<file path="src/rtl/shiftadd_operand_feeder.sv">
// ---------------------------------------------------------------------------
// shiftadd_operand_feeder
//
// Producer-side front end for the shift-add folding reducer. Accepts an
// operand pair (a, b) and modulus m over a valid/ready handshake, range
// checks them, finds the bit-length of m with an MSB-down scan, forms the
// full product a*b with an LSB-first shift-add multiplier, and presents
// {x, m, m_bl} on a registered valid/ready output.
//
// Ports:
//   clk_i        clock, rising edge
//   rst_i        asynchronous active-high reset
//   in_valid_i   request valid
//   in_ready_o   feeder can accept (only while idle)
//   a_i, b_i     operands, must be < m
//   m_i          modulus, must be >= 2
//   out_valid_o  result valid
//   out_ready_i  downstream accepts result
//   x_o          product a*b (zero on error)
//   m_o          zero-extended modulus
//   m_bl_o       bit-length of m (zero on error)
//   err_o        range check failed (qualified by out_valid_o)
// ---------------------------------------------------------------------------
module shiftadd_operand_feeder #(
  parameter int DATA_LENGTH   = 64,
  parameter int OPERAND_WIDTH = 32
) (
  input  logic                     clk_i,
  input  logic                     rst_i,
  input  logic                     in_valid_i,
  output logic                     in_ready_o,
  input  logic [OPERAND_WIDTH-1:0] a_i,
  input  logic [OPERAND_WIDTH-1:0] b_i,
  input  logic [OPERAND_WIDTH-1:0] m_i,
  output logic                     out_valid_o,
  input  logic                     out_ready_i,
  output logic [DATA_LENGTH-1:0]   x_o,
  output logic [DATA_LENGTH-1:0]   m_o,
  output logic [DATA_LENGTH-1:0]   m_bl_o,
  output logic                     err_o
);

  localparam int IDX_W = $clog2(OPERAND_WIDTH);
  localparam int BL_W  = IDX_W + 1;
  localparam int EXT_W = DATA_LENGTH - OPERAND_WIDTH;

  localparam logic [OPERAND_WIDTH-1:0] M_MIN    = OPERAND_WIDTH'(2);
  localparam logic [IDX_W-1:0]         IDX_TOP  = IDX_W'(OPERAND_WIDTH - 1);
  localparam logic [IDX_W-1:0]         IDX_ONE  = IDX_W'(1);
  localparam logic [BL_W-1:0]          BL_ONE   = BL_W'(1);
  localparam logic [DATA_LENGTH-1:0]   DATA_ZERO = DATA_LENGTH'(0);

  typedef enum logic [2:0] {
    S_IDLE  = 3'd0,
    S_CHECK = 3'd1,
    S_SCAN  = 3'd2,
    S_MUL   = 3'd3,
    S_DONE  = 3'd4
  } state_t;

  state_t                   state_q,     state_d;
  logic [OPERAND_WIDTH-1:0] a_q,         a_d;
  logic [OPERAND_WIDTH-1:0] b_q,         b_d;
  logic [OPERAND_WIDTH-1:0] m_q,         m_d;
  logic [IDX_W-1:0]         idx_q,       idx_d;
  logic [BL_W-1:0]          bl_q,        bl_d;
  logic [BL_W-1:0]          cnt_q,       cnt_d;
  logic [DATA_LENGTH-1:0]   acc_q,       acc_d;
  logic [DATA_LENGTH-1:0]   mcand_q,     mcand_d;
  logic [OPERAND_WIDTH-1:0] bsh_q,       bsh_d;
  logic                     in_ready_q,  in_ready_d;
  logic                     out_valid_q, out_valid_d;
  logic [DATA_LENGTH-1:0]   x_q,         x_d;
  logic [DATA_LENGTH-1:0]   m_out_q,     m_out_d;
  logic [DATA_LENGTH-1:0]   m_bl_q,      m_bl_d;
  logic                     err_q,       err_d;

  logic [DATA_LENGTH-1:0]   sum_s;
  logic [BL_W-1:0]          bl_found_s;

  // Partial-product step and bit-length candidate shared by MUL/SCAN.
  always_comb begin
    sum_s      = bsh_q[0] ? (acc_q + mcand_q) : acc_q;
    bl_found_s = {1'b0, idx_q} + BL_ONE;
  end

  // Next-state and next-output logic for the feeder FSM.
  always_comb begin
    state_d     = state_q;
    a_d         = a_q;
    b_d         = b_q;
    m_d         = m_q;
    idx_d       = idx_q;
    bl_d        = bl_q;
    cnt_d       = cnt_q;
    acc_d       = acc_q;
    mcand_d     = mcand_q;
    bsh_d       = bsh_q;
    in_ready_d  = in_ready_q;
    out_valid_d = out_valid_q;
    x_d         = x_q;
    m_out_d     = m_out_q;
    m_bl_d      = m_bl_q;
    err_d       = err_q;

    case (state_q)
      S_IDLE: begin
        if (in_valid_i && in_ready_q) begin
          a_d        = a_i;
          b_d        = b_i;
          m_d        = m_i;
          in_ready_d = 1'b0;
          state_d    = S_CHECK;
        end else begin
          state_d = S_IDLE;
        end
      end

      S_CHECK: begin
        if ((m_q < M_MIN) || (a_q >= m_q) || (b_q >= m_q)) begin
          x_d     = DATA_ZERO;
          m_out_d = {{EXT_W{1'b0}}, m_q};
          m_bl_d  = DATA_ZERO;
          err_d   = 1'b1;
          state_d = S_DONE;
        end else begin
          idx_d   = IDX_TOP;
          state_d = S_SCAN;
        end
      end

      // m >= 2 guarantees a set bit, so the scan always ends before idx wraps.
      S_SCAN: begin
        if (m_q[idx_q]) begin
          bl_d    = bl_found_s;
          cnt_d   = bl_found_s;
          acc_d   = DATA_ZERO;
          mcand_d = {{EXT_W{1'b0}}, a_q};
          bsh_d   = b_q;
          state_d = S_MUL;
        end else begin
          idx_d = idx_q - IDX_ONE;
        end
      end

      // b < m, so every bit of b at or above m_bl is zero: m_bl steps suffice.
      S_MUL: begin
        acc_d   = sum_s;
        mcand_d = mcand_q << 1;
        bsh_d   = bsh_q >> 1;
        cnt_d   = cnt_q - BL_ONE;
        if (cnt_q == BL_ONE) begin
          x_d         = sum_s;
          m_out_d     = {{EXT_W{1'b0}}, m_q};
          m_bl_d      = {{(DATA_LENGTH-BL_W){1'b0}}, bl_q};
          err_d       = 1'b0;
          out_valid_d = 1'b1;
          state_d     = S_DONE;
        end else begin
          state_d = S_MUL;
        end
      end

      // The error path arrives here with out_valid low; it is raised one
      // cycle later so an error response appears two edges after acceptance.
      S_DONE: begin
        if (!out_valid_q) begin
          out_valid_d = 1'b1;
        end else if (out_ready_i) begin
          out_valid_d = 1'b0;
          in_ready_d  = 1'b1;
          state_d     = S_IDLE;
        end else begin
          state_d = S_DONE;
        end
      end

      default: begin
        state_d     = S_IDLE;
        in_ready_d  = 1'b1;
        out_valid_d = 1'b0;
      end
    endcase
  end

  // State and output registers with asynchronous clear.
  always_ff @(posedge clk_i or posedge rst_i) begin
    if (rst_i) begin
      state_q     <= S_IDLE;
      a_q         <= '0;
      b_q         <= '0;
      m_q         <= '0;
      idx_q       <= '0;
      bl_q        <= '0;
      cnt_q       <= '0;
      acc_q       <= '0;
      mcand_q     <= '0;
      bsh_q       <= '0;
      in_ready_q  <= 1'b1;
      out_valid_q <= 1'b0;
      x_q         <= '0;
      m_out_q     <= '0;
      m_bl_q      <= '0;
      err_q       <= 1'b0;
    end else begin
      state_q     <= state_d;
      a_q         <= a_d;
      b_q         <= b_d;
      m_q         <= m_d;
      idx_q       <= idx_d;
      bl_q        <= bl_d;
      cnt_q       <= cnt_d;
      acc_q       <= acc_d;
      mcand_q     <= mcand_d;
      bsh_q       <= bsh_d;
      in_ready_q  <= in_ready_d;
      out_valid_q <= out_valid_d;
      x_q         <= x_d;
      m_out_q     <= m_out_d;
      m_bl_q      <= m_bl_d;
      err_q       <= err_d;
    end
  end

  assign in_ready_o  = in_ready_q;
  assign out_valid_o = out_valid_q;
  assign x_o         = x_q;
  assign m_o         = m_out_q;
  assign m_bl_o      = m_bl_q;
  assign err_o       = err_q;

endmodule
</file>
<file path="config.mk">
export PLATFORM = ihp-sg13g2
export DESIGN_NAME = shiftadd_operand_feeder
export DESIGN_NICKNAME = d
export VERILOG_FILES = /design/src/rtl/shiftadd_operand_feeder.sv
export SDC_FILE = /design/constraint.sdc
export NUM_CORES = 1
export LEC_CHECK = 0
export ABC_AREA = 1
export BUFFER_PORTS_ARGS = -buffer_cell sg13g2_buf_2
export CORE_UTILIZATION = 25
export CTS_BUF_LIST = sg13g2_buf_4 sg13g2_buf_8 sg13g2_buf_16
export DETAILED_ROUTE_END_ITERATION = 8
export HOLD_SLACK_MARGIN = 0.05
export PLACE_DENSITY = 0.41
export SLEW_MARGIN = 10
export SYNTH_ARGS = -nofsm -noshare
export SYNTH_HDL_FRONTEND = slang
export SYNTH_SLANG_ARGS = --single-unit
</file>
<file path="constraint.sdc">
create_clock -name clk_i -period 8.7 [get_ports clk_i]
set_input_delay 0 -clock clk_i [delete_from_list [all_inputs] [get_ports clk_i]]
set_output_delay 0 -clock clk_i [all_outputs]
set_load 0.01 [all_outputs]
</file>
==> run_results.csv, run 1 <==
group,metric,value,unit
floorplanning,core-area,152000,um2
layout,drive_above_1_share,10.6,%
floorplanning,die_x,426,um
floorplanning,start_util,25.1,%
setup_path,max_stage_delay,260,ps
yosys,synth_top_area_share,48.8,%
global_routing,grt_max_degree,9,
yosys,syn_inst,2770,
routing,drt_iter0_drc,749,
sta,setup_tns,0,ps
setup_path,cp_data_required_time,8860,ps
routing,routed_wl,97100,um
sta,min_period,3740,ps
setup_path,rr_startpoint,"m_q[1]",
routing,drc_errors,0,
setup_path,arrival,3900,ps
yosys,synth_cell_type_count,33,
sta,max_slew_margin,82.2,%
cts,cts_tree,"done",
sta,drv_fanout,0,
routing,drtAntennaViolNets,0,
yosys,synth_area,38300,um2
cts,cts_buffers,57,
layout,layout.nets,3297,
run_status,outcome,"completed",
yosys,ys_ff_latch,381,
yosys,ys_warn_count,1,
sta,drv_slew,0,
yosys,synth_area_leaders,"dfrbpq_1, nand2_1, o21ai_1, a21oi_1, nor2_1",
cts,insertion_delay,290,ps
cts,cts.htree.levels,3,
floorplanning,num_rows,103,
setup_path,worstReg2RegEnd,"x_o[35]",
floorplanning,boundaryPins,295,
cts,clk_pin_slew_worst_paths,30,ps
yosys,synthXorXnorAreaFrac,0.759,%
global_routing,antenna_found_initial,1,
setup_path,crit_start,"m_q[1]",
layout,area_growth,16.6,%
power,vdd_drop_max,4750,uV
yosys,synth_compound_area_share,17.7,%
floorplanning,taps,0,
setup_path,critPathLaunchType,"register",
global_routing,grt_pass1_wl,144000,um
layout,seq_area,18700,um2
sta,grt_setup_unrepaired,"no",
job,drv_cap,0,
setup_path,r2r_slack,4960,ps
sta,setup_ws,4960,ps
place,dpl.hpwl,78900,um
setup_path,critical_path_class,"register to register",
cts,cts_sinks,381,
layout,nFillCells,10362,
floorplanning,die-area,182000,um2
yosys,synth_top_cells_by_count,"nand2_1, o21ai_1, dfrbpq_1, nor2_1, a21oi_1",
yosys,synth_mux_area_share,0.759,%
cts,cts_root_buffer,"buf_16",
sta,fin_crit_sh,43.0,%
yosys,synth_comb_area_leader,"simple AND/OR/NAND/NOR gates",
routing,vias,18753,
yosys,seq_area_frac_synth,48.8,%
setup_path,cp_common_cell,"buf_1",
place,place_ws,4940,ps
yosys,synth_area_per_cell,13.8,um2
sta,finalClockSkew,8.67,ps
routing,drtPass1Iterations,4,
place,gp_congestion,0.510,
global_routing,gr-total-overflow,0,
layout,diodes,0,
sta,setup-violations-final,0,
yosys,synth-main-ff-cell,"dfrbpq_1",
yosys,synth.most_common_cell,"nand2_1",
global_routing,first_global_vias,19460,
setup_path,worstSetupEndpoint,"x_o[35]",
setup_path,ff2ff_path_depth,28,
cts,cts_buffer_depth,3,
global_routing,grt_usage,6.76,%
hold_path,hold_class,"primary input to register",
yosys,synth_top_area_cell,"dfrbpq_1",
floorplanning,fp.dieH,426,um
sta,tightest_slew,447,ps
setup_path,critPathMaxFanout,8,
sta,hold_viol,0,
setup_path,crit_path_end_kind,"register",
routing,wl_per_cell,30.4,um
power,powerDensity,158,nW/um2
layout,multi_input_area,16100,um2
yosys,synth_simple_gate_area_share,23.0,%
sta,fmax,267,MHz
place,portBuffers,204,
setup_path,crit_path_top_delay_cell,"nand3_1",
routing,avgViaCountPerCell,5.87,
power,p_leak,6920,nW
[flip-flops by register name, summed over array words and instances (netlist names)]
register	cells
err_o	1
bl_q	6
idx_q	5
b_q	32
m_o	32
a_q	32
state_q	3
out_valid_o	1
bsh_q	32
acc_q	64
m_bl_o	6
in_ready_o	1
x_o	64
m_q	32
mcand_q	64
cnt_q	6
[power by group]
part	switching, mW	total [mW]	internal [mW]
logic	1.23	1.93	0.695
registers	0.355	3.62	3.26
clock network	0.547	1.51	0.961
[metrics by stage]
| stage | instance area, um2 | total power [mW] | hold WS, ps | std cells | util (%) |
|---|---|---|---|---|---|
| floorplan | 38900 | 4.93 | 114 | 2859 | - |
| global placement | 40400 | 5.56 | 182 | 3040 | 26.6 |
| detailed placement | 40400 | 5.57 | 182 | 3040 | 26.6 |
| CTS | 44600 | 7.12 | 122 | 3196 | 29.3 |
| global route | 44600 | 7.49 | 150 | 3196 | 29.3 |
| finish | 44600 | 7.06 | 162 | 3196 | 29.3 |
[critical path, delay by kind of cell (launching register included)]
| kind | cells | cell delay [ps] |
|---|---|---|
| AO/OA/AOI/OAI | 8 | 750 |
| AND/OR/NAND/NOR | 11 | 980 |
| flip-flops | 1 | 230 |
| buffers and inverters | 9 | 1660 |
[layer usage]
metal   vias to the layer above  routed length (um)  GRT usage [%]
Metal5                        -                  12              0
Metal4                        4                1630         0.0480
Metal3                      251               46700           11.8
Metal2                     8525               48700           15.4
Metal1                     9973                   -              -
[how the worst min path moves through the flow]
stage / cells past startpoint / to / start
after CTS: 4 / m_q[15] / in_valid_i
final: 4 / m_q[15] / in_valid_i
after global routing: 4 / m_q[15] / in_valid_i
after global placement: 3 / b_q[10] / b_i[10]
after detailed placement: 3 / m_q[17] / m_i[17]
after floorplan: 2 / a_q[0] / a_i[0]
[layout make-up]
type                       count  area share [%]
sequential                   381            41.8
timing repair buffer         523            11.3
multi-input combinational   1870            36.1
tie                           90            1.46
clock buffer                  58            5.85
inverter                     274            3.39
[cells in the final DEF, fill, tap and decap left out, types with 3 or more instances in the layout]
master	instances
nand2_1	495
o21ai_1	389
dfrbpq_1	381
nor2_1	302
a21oi_1	278
inv_1	264
buf_1	221
buf_2	204
dlygate4sd3_1	98
tielo	90
nand2b_1	70
nand2_2	63
nand3_1	62
buf_16	57
nor2b_1	46
a22oi_1	40
and2_1	21
nor3_1	16
mux2_1	16
xnor2_1	14
nand4_1	12
a21o_1	12
nor4_1	10
inv_2	9
a221oi_1	7
xor2_1	6
nand3b_1	4
and3_1	3
[repair_timing]
action                                 in CTS  in global routing
setup buffers                               0                  0
resized for setup                           0                  0
hold buffers                               98                  0
endpoints found under the hold margin     100                  0
[cell families (layout without fill, tap and decap cells)]
| group | after synthesis | after routing |
|---|---|---|
| AO/OA/AOI/OAI | 727 | 727 |
| XOR/XNOR | 20 | 20 |
| buffers and inverters | 518 | 855 |
| flip-flops | 381 | 381 |
| multiplexers | 16 | 16 |
| other | 1 | 90 |
| AND/OR/NAND/NOR | 1107 | 1107 |
(Power assumes the default switching activity.)
==> run 2: changes to the inputs <==
--- a/config.mk
+++ b/config.mk
@@ -11,7 +11,7 @@
 export CTS_BUF_LIST = sg13g2_buf_4 sg13g2_buf_8 sg13g2_buf_16
 export DETAILED_ROUTE_END_ITERATION = 8
 export HOLD_SLACK_MARGIN = 0.05
-export PLACE_DENSITY = 0.41
+export PLACE_DENSITY = 0.42
 export SLEW_MARGIN = 10
 export SYNTH_ARGS = -nofsm -noshare
 export SYNTH_HDL_FRONTEND = slang
==> constraint.sdc (replaced) <==
create_clock -name clk_i -period 3.2 [get_ports clk_i]
set_input_delay 0 -clock clk_i [delete_from_list [all_inputs] [get_ports clk_i]]
set_output_delay 0 -clock clk_i [all_outputs]
set_load 0.01 [all_outputs]
==> run 2 against run 1 <==
  * Sequential cell count stayed put
  * Final cell count is 2.6% higher
  * Largest power group unchanged
  * Die area stayed put
  * Critical path type unchanged
  * Highest routed layer is now Metal4
  * Clock power grew to 2.7 times the previous value
==> run_results.csv, run 2 (synthesis results as in run 1) <==
group,metric,value,unit
layout,multi_input_area,16200,um2
layout,layout.nets,3378,
sta,finalClockSkew,10.6,ps
power,finalPower,19.3,mW
cts,cts_buffers,57,
routing,drtAntennaViolNets,0,
layout,area_growth,18.5,%
cts,cts_buffer_depth,3,
floorplanning,start_util,25.1,%
sta,fin_crit_sh,96.1,%
cts,cts_root_buffer,"buf_16",
floorplanning,fp.dieH,426,um
floorplanning,die_x,426,um
cts,insertion_delay,290,ps
floorplanning,core-area,152000,um2
place,gp_congestion,0.516,
sta,tightest_slew,314,ps
cts,cts_sinks,381,
routing,drc_errors,0,
setup_path,cp_data_required_time,3360,ps
routing,drtPass1Iterations,4,
layout,seq_area,18700,um2
layout,drive_above_1_share,11.2,%
run_status,outcome,"completed",
routing,avgViaCountPerCell,5.67,
power,vdd_drop_max,7880,uV
sta,min_period,3070,ps
sta,grt_setup_unrepaired,"yes",
floorplanning,taps,0,
global_routing,first_global_vias,19704,
sta,setup-violations-final,0,
sta,drv_slew,0,
floorplanning,boundaryPins,295,
setup_path,critPathMaxFanout,3,
setup_path,cp_common_cell,"buf_1",
setup_path,arrival,3230,ps
setup_path,critPathLaunchType,"register",
job,drv_cap,0,
sta,hold_viol,0,
power,p_leak,6870,nW
cts,clk_pin_slew_worst_paths,30,ps
global_routing,grt_max_degree,9,
setup_path,cp_top_family,"buffers and inverters",
hold_path,hold_class,"primary input to register",
layout,diodes,0,
routing,vias,18594,
layout,post-route-util,29.8,%
floorplanning,num_rows,103,
layout,final_common_cell,"nand2_1",
sta,max_slew_margin,87.5,%
setup_path,critical_path_class,"register to register",
cts,cts.htree.levels,3,
layout,final_cell_mix,"nand2_1, o21ai_1, dfrbpq_1",
routing,drt_iter0_drc,655,
setup_path,crit_buf_inv,19,
routing,wl_per_cell,29.2,um
setup_path,max_stage_delay,180,ps
global_routing,gr-total-overflow,0,
setup_path,crit_path_top_delay_cell,"dfrbpq_1",
place,portBuffers,204,
global_routing,antenna_found_initial,0,
cts,cts_tree,"done",
power,powerDensity,425,nW/um2
floorplanning,die-area,182000,um2
setup_path,crit_path_end_kind,"register",
global_routing,grt_usage,6.66,%
sta,fmax,325,MHz
place,dpl.hpwl,76500,um
layout,nFillCells,10378,
global_routing,grt_pass1_wl,141000,um
routing,routed_wl,95700,um
sta,drv_fanout,0,
==> run 2: changes by cell type in the layout (fill, tap and decap cells not counted), moves of 2 or more <==
cell | before | now
buf_1 | 221 | 288
buf_2 | 204 | 212
nand2_1 | 495 | 488
nand2_2 | 63 | 70
a21oi_1 | 278 | 275
a21oi_2 | 1 | 4
dfrbpq_1 | 381 | 378
dfrbpq_2 | 0 | 3
dlygate4sd3_1 | 98 | 101
inv_2 | 9 | 12
buf_4 | 0 | 2
inv_1 | 264 | 262
==> run 2: final cells by class <==
cell class / instances / share of cell area, %
Clock inverter: 2 / 0.0280
Inverter: 274 / 3.36
Sequential cell: 381 / 41.2
Clock buffer: 57 / 5.70
Tie cell: 90 / 1.44
Multi-Input combinational cell: 1870 / 35.7
Timing Repair Buffer: 604 / 12.6
==> run 2: metrics by stage <==
stage | setup TNS [ps] | hold WS [ps] | cells | instance area, um2 | setup slack (ps)
floorplan | 0 | 114 | 2859 | 38900 | 493
global placement | 0 | 178 | 3055 | 40600 | 119
detailed placement | 0 | 182 | 3055 | 40600 | 86.8
CTS | 0 | 107 | 3215 | 44800 | 89.9
global route | -567 | 158 | 3278 | 45300 | -158
finish | 0 | 169 | 3278 | 45300 | 125
==> run 2: report_power, final <==
part,switching [mW],internal [mW]
Combinational,3.38,1.97
Clock,1.48,2.59
Sequential,0.957,8.87
==> run 2: worst register-to-register path, delay by kind of cell, from the launching register on <==
family,cells,stage delay [ps]
compound gates,4,340
buf+inv,19,1290
flops,1,180
simple gates,16,1110
==> run 2: metal layers <==
layer / wire (um) / GRT usage, %
Metal2: 47400 / 14.6
Metal3: 47500 / 12.2
Metal5: 0 / 0
Metal4: 812 / 0
==> run 2: path summary, 6_finish.rpt <==
kind / endpoint / slack (ps) / cells after the start / from
min in group asynchronous: a_q[3] / 340 / 3 / rst_i
worst min-delay path: m_q[10] / 170 / 4 / in_valid_i
max in group asynchronous: m_o[29] / 1800 / 7 / rst_i
worst max-delay path: x_o[18] / 130 / 39 / mcand_q[0]
worst max register to register: x_o[18] / 130 / 39 / mcand_q[0]
worst min register to register: x_o[25] / 290 / 2 / x_o[25]
==> run 2: repair_timing <==
item                                   in CTS  in global routing
setup buffers                               0                 64
hold buffers                              101                  0
setup endpoints to repair                   0                 26
gates resized for setup                     0                 16
endpoints found under the hold margin      99                  0
==> run 3: changes to the inputs <==
--- a/config.mk
+++ b/config.mk
@@ -7,6 +7,7 @@
 export LEC_CHECK = 0
 export ABC_AREA = 1
 export BUFFER_PORTS_ARGS = -buffer_cell sg13g2_buf_2
+export CORE_ASPECT_RATIO = 2
 export CORE_UTILIZATION = 25
 export CTS_BUF_LIST = sg13g2_buf_4 sg13g2_buf_8 sg13g2_buf_16
 export DETAILED_ROUTE_END_ITERATION = 8
==> run 3 against run 2 <==
  * Global-route usage is 0.57 points higher
  * Die area is 0.91% higher
  * Register-to-register slack worse by 130 ps
  * Setup slack worse by 130 ps
  * Largest power group unchanged
  * Final cell count is 0.92% higher
  * The run now ends with negative setup slack unresolved
  * Combinational power is 3.7% higher
  * Sequential power is 0.5% higher
==> run_results.csv, run 3 (synthesis results as in run 1) <==
group,metric,value,unit
run_status,outcome,"finished with violations",
run_status,violations,"negative setup slack",
setup_path,critPathMaxFanout,4,
layout,final_common_cell,"nand2_1",
sta,drv_fanout,0,
routing,drtPass1Iterations,5,
global_routing,grt_max_degree,9,
setup_path,critPathLaunchType,"register",
routing,drtAntennaViolNets,0,
routing,routed_wl,103000,um
cts,cts_root_buffer,"buf_16",
setup_path,critical_path_class,"register to register",
sta,finalClockSkew,17.4,ps
place,gp_congestion,0.557,
power,finalPower,19.5,mW
layout,layout.nets,3409,
sta,fin_crit_sh,100,%
cts,insertion_delay,310,ps
global_routing,grt_usage,7.23,%
sta,grt_setup_unrepaired,"yes",
sta,drv_slew,0,
setup_path,cp_top_family,"buffers and inverters",
setup_path,crit_buf_inv,41,
routing,avgViaCountPerCell,5.83,
power,powerDensity,428,nW/um2
layout,area_growth,19.3,%
cts,cts_buffers,57,
global_routing,grt_pass1_wl,149000,um
floorplanning,die_x,312,um
sta,setup_ws,-5.74,ps
place,dpl.hpwl,83200,um
routing,wl_per_cell,31.2,um
cts,clk_pin_slew_worst_paths,30,ps
routing,metal3_length,39600,um
routing,drt_iter0_drc,868,
floorplanning,taps,0,
routing,vias,19291,
global_routing,antenna_found_initial,1,
place,portBuffers,204,
floorplanning,fp.dieH,588,um
setup_path,cp_data_required_time,3380,ps
setup_path,crit_path_top_delay_cell,"dfrbpq_2",
setup_path,arrival,3380,ps
sta,max_slew_margin,78.0,%
sta,hold_viol,0,
job,drv_cap,0,
global_routing,gr-total-overflow,0,
power,vdd_drop_max,13500,uV
layout,diodes,0,
floorplanning,die-area,183000,um2
cts,cts_buffer_depth,3,
setup_path,max_stage_delay,210,ps
sta,tightest_slew,550,ps
setup_path,crit_path_end_kind,"register",
sta,fmax,312,MHz
layout,drive_above_1_share,11.7,%
global_routing,first_global_vias,19082,
routing,dr_wl_metal4,3700,um
floorplanning,core-area,151000,um2
routing,wl_metal2,59800,um
floorplanning,boundaryPins,295,
routing,drc_errors,0,
layout,final_cell_mix,"nand2_1, o21ai_1, dfrbpq_1",
cts,cts_tree,"done",
floorplanning,num_rows,145,
sta,setup-violations-final,1,
sta,min_period,3210,ps
setup_path,cp_common_cell,"buf_1",
power,p_leak,6800,nW
hold_path,hold_class,"primary input to register",
sta,setup_tns,-5.74,ps
cts,cts.htree.levels,3,
floorplanning,start_util,25.3,%
cts,cts_sinks,381,
## run 3: routing by layer
layer | up-vias | share of wire, % | track usage, %
Metal4 | 0 | 3.6 | 0.159
Metal2 | 8710 | 58 | 19.8
Metal1 | 10211 | - | -
Metal5 | - | 0 | 0
Metal3 | 370 | 38 | 9.94
## run 3: worst reg2reg max path, delay by kind of cell (launching register included)
| family | cells | stage delay, ps |
|---|---|---|
| buffers and inverters | 41 | 2720 |
| flip-flops | 1 | 210 |
| AO/OA/AOI/OAI | 2 | 150 |
## run 3: final timing paths
check | to | startpoint | slack, ps | cells after the start
setup / recovery | mcand_q[2] | mcand_q[1] | -6 | 43
hold / removal | b_q[14] | b_i[14] | 240 | 4
setup reg to reg | mcand_q[2] | mcand_q[1] | -6 | 43
hold reg to reg | x_o[26] | x_o[26] | 290 | 2
max in group asynchronous | b_q[3] | rst_i | 1780 | 8
min in group asynchronous | a_q[24] | rst_i | 500 | 4
## run 3: final cells by class
class	instances	area, um2
multi-input combinational	1870	16200
fill	10335	106000
timing repair buffer	635	5980
sequential	381	18700
inverter	274	1520
clock buffer	58	2610
tie	90	653
## run 3: report_power, final
| part | internal, mW | switching, mW | total (mW) |
|---|---|---|---|
| sequential | 8.87 | 1.01 | 9.88 |
| clock | 2.61 | 1.48 | 4.10 |
| combinational | 2.04 | 3.51 | 5.55 |
## run 3: timing repair
item,4_1_cts,5_1_grt
setup endpoints to repair,1,110
setup buffers,1,88
endpoints found under the hold margin,102,0
pin swaps,1,18
hold buffers,98,0
resized for setup,0,31
## run 3: through the flow
step / instance area [um2] / util, % / std cells / hold WS, ps / worst slack, ps
2_1_floorplan: 38900 / - / 2859 / 114 / 493
3_3_place_gp: 40700 / 26.9 / 3066 / 179 / 59.0
3_5_place_dp: 40700 / 26.9 / 3066 / 179 / 27.3
4_1_cts: 44900 / 29.7 / 3223 / 139 / 3.23
5_1_grt: 45600 / 30.2 / 3308 / 125 / -254
6_report: 45600 / 30.2 / 3308 / 238 / -5.74
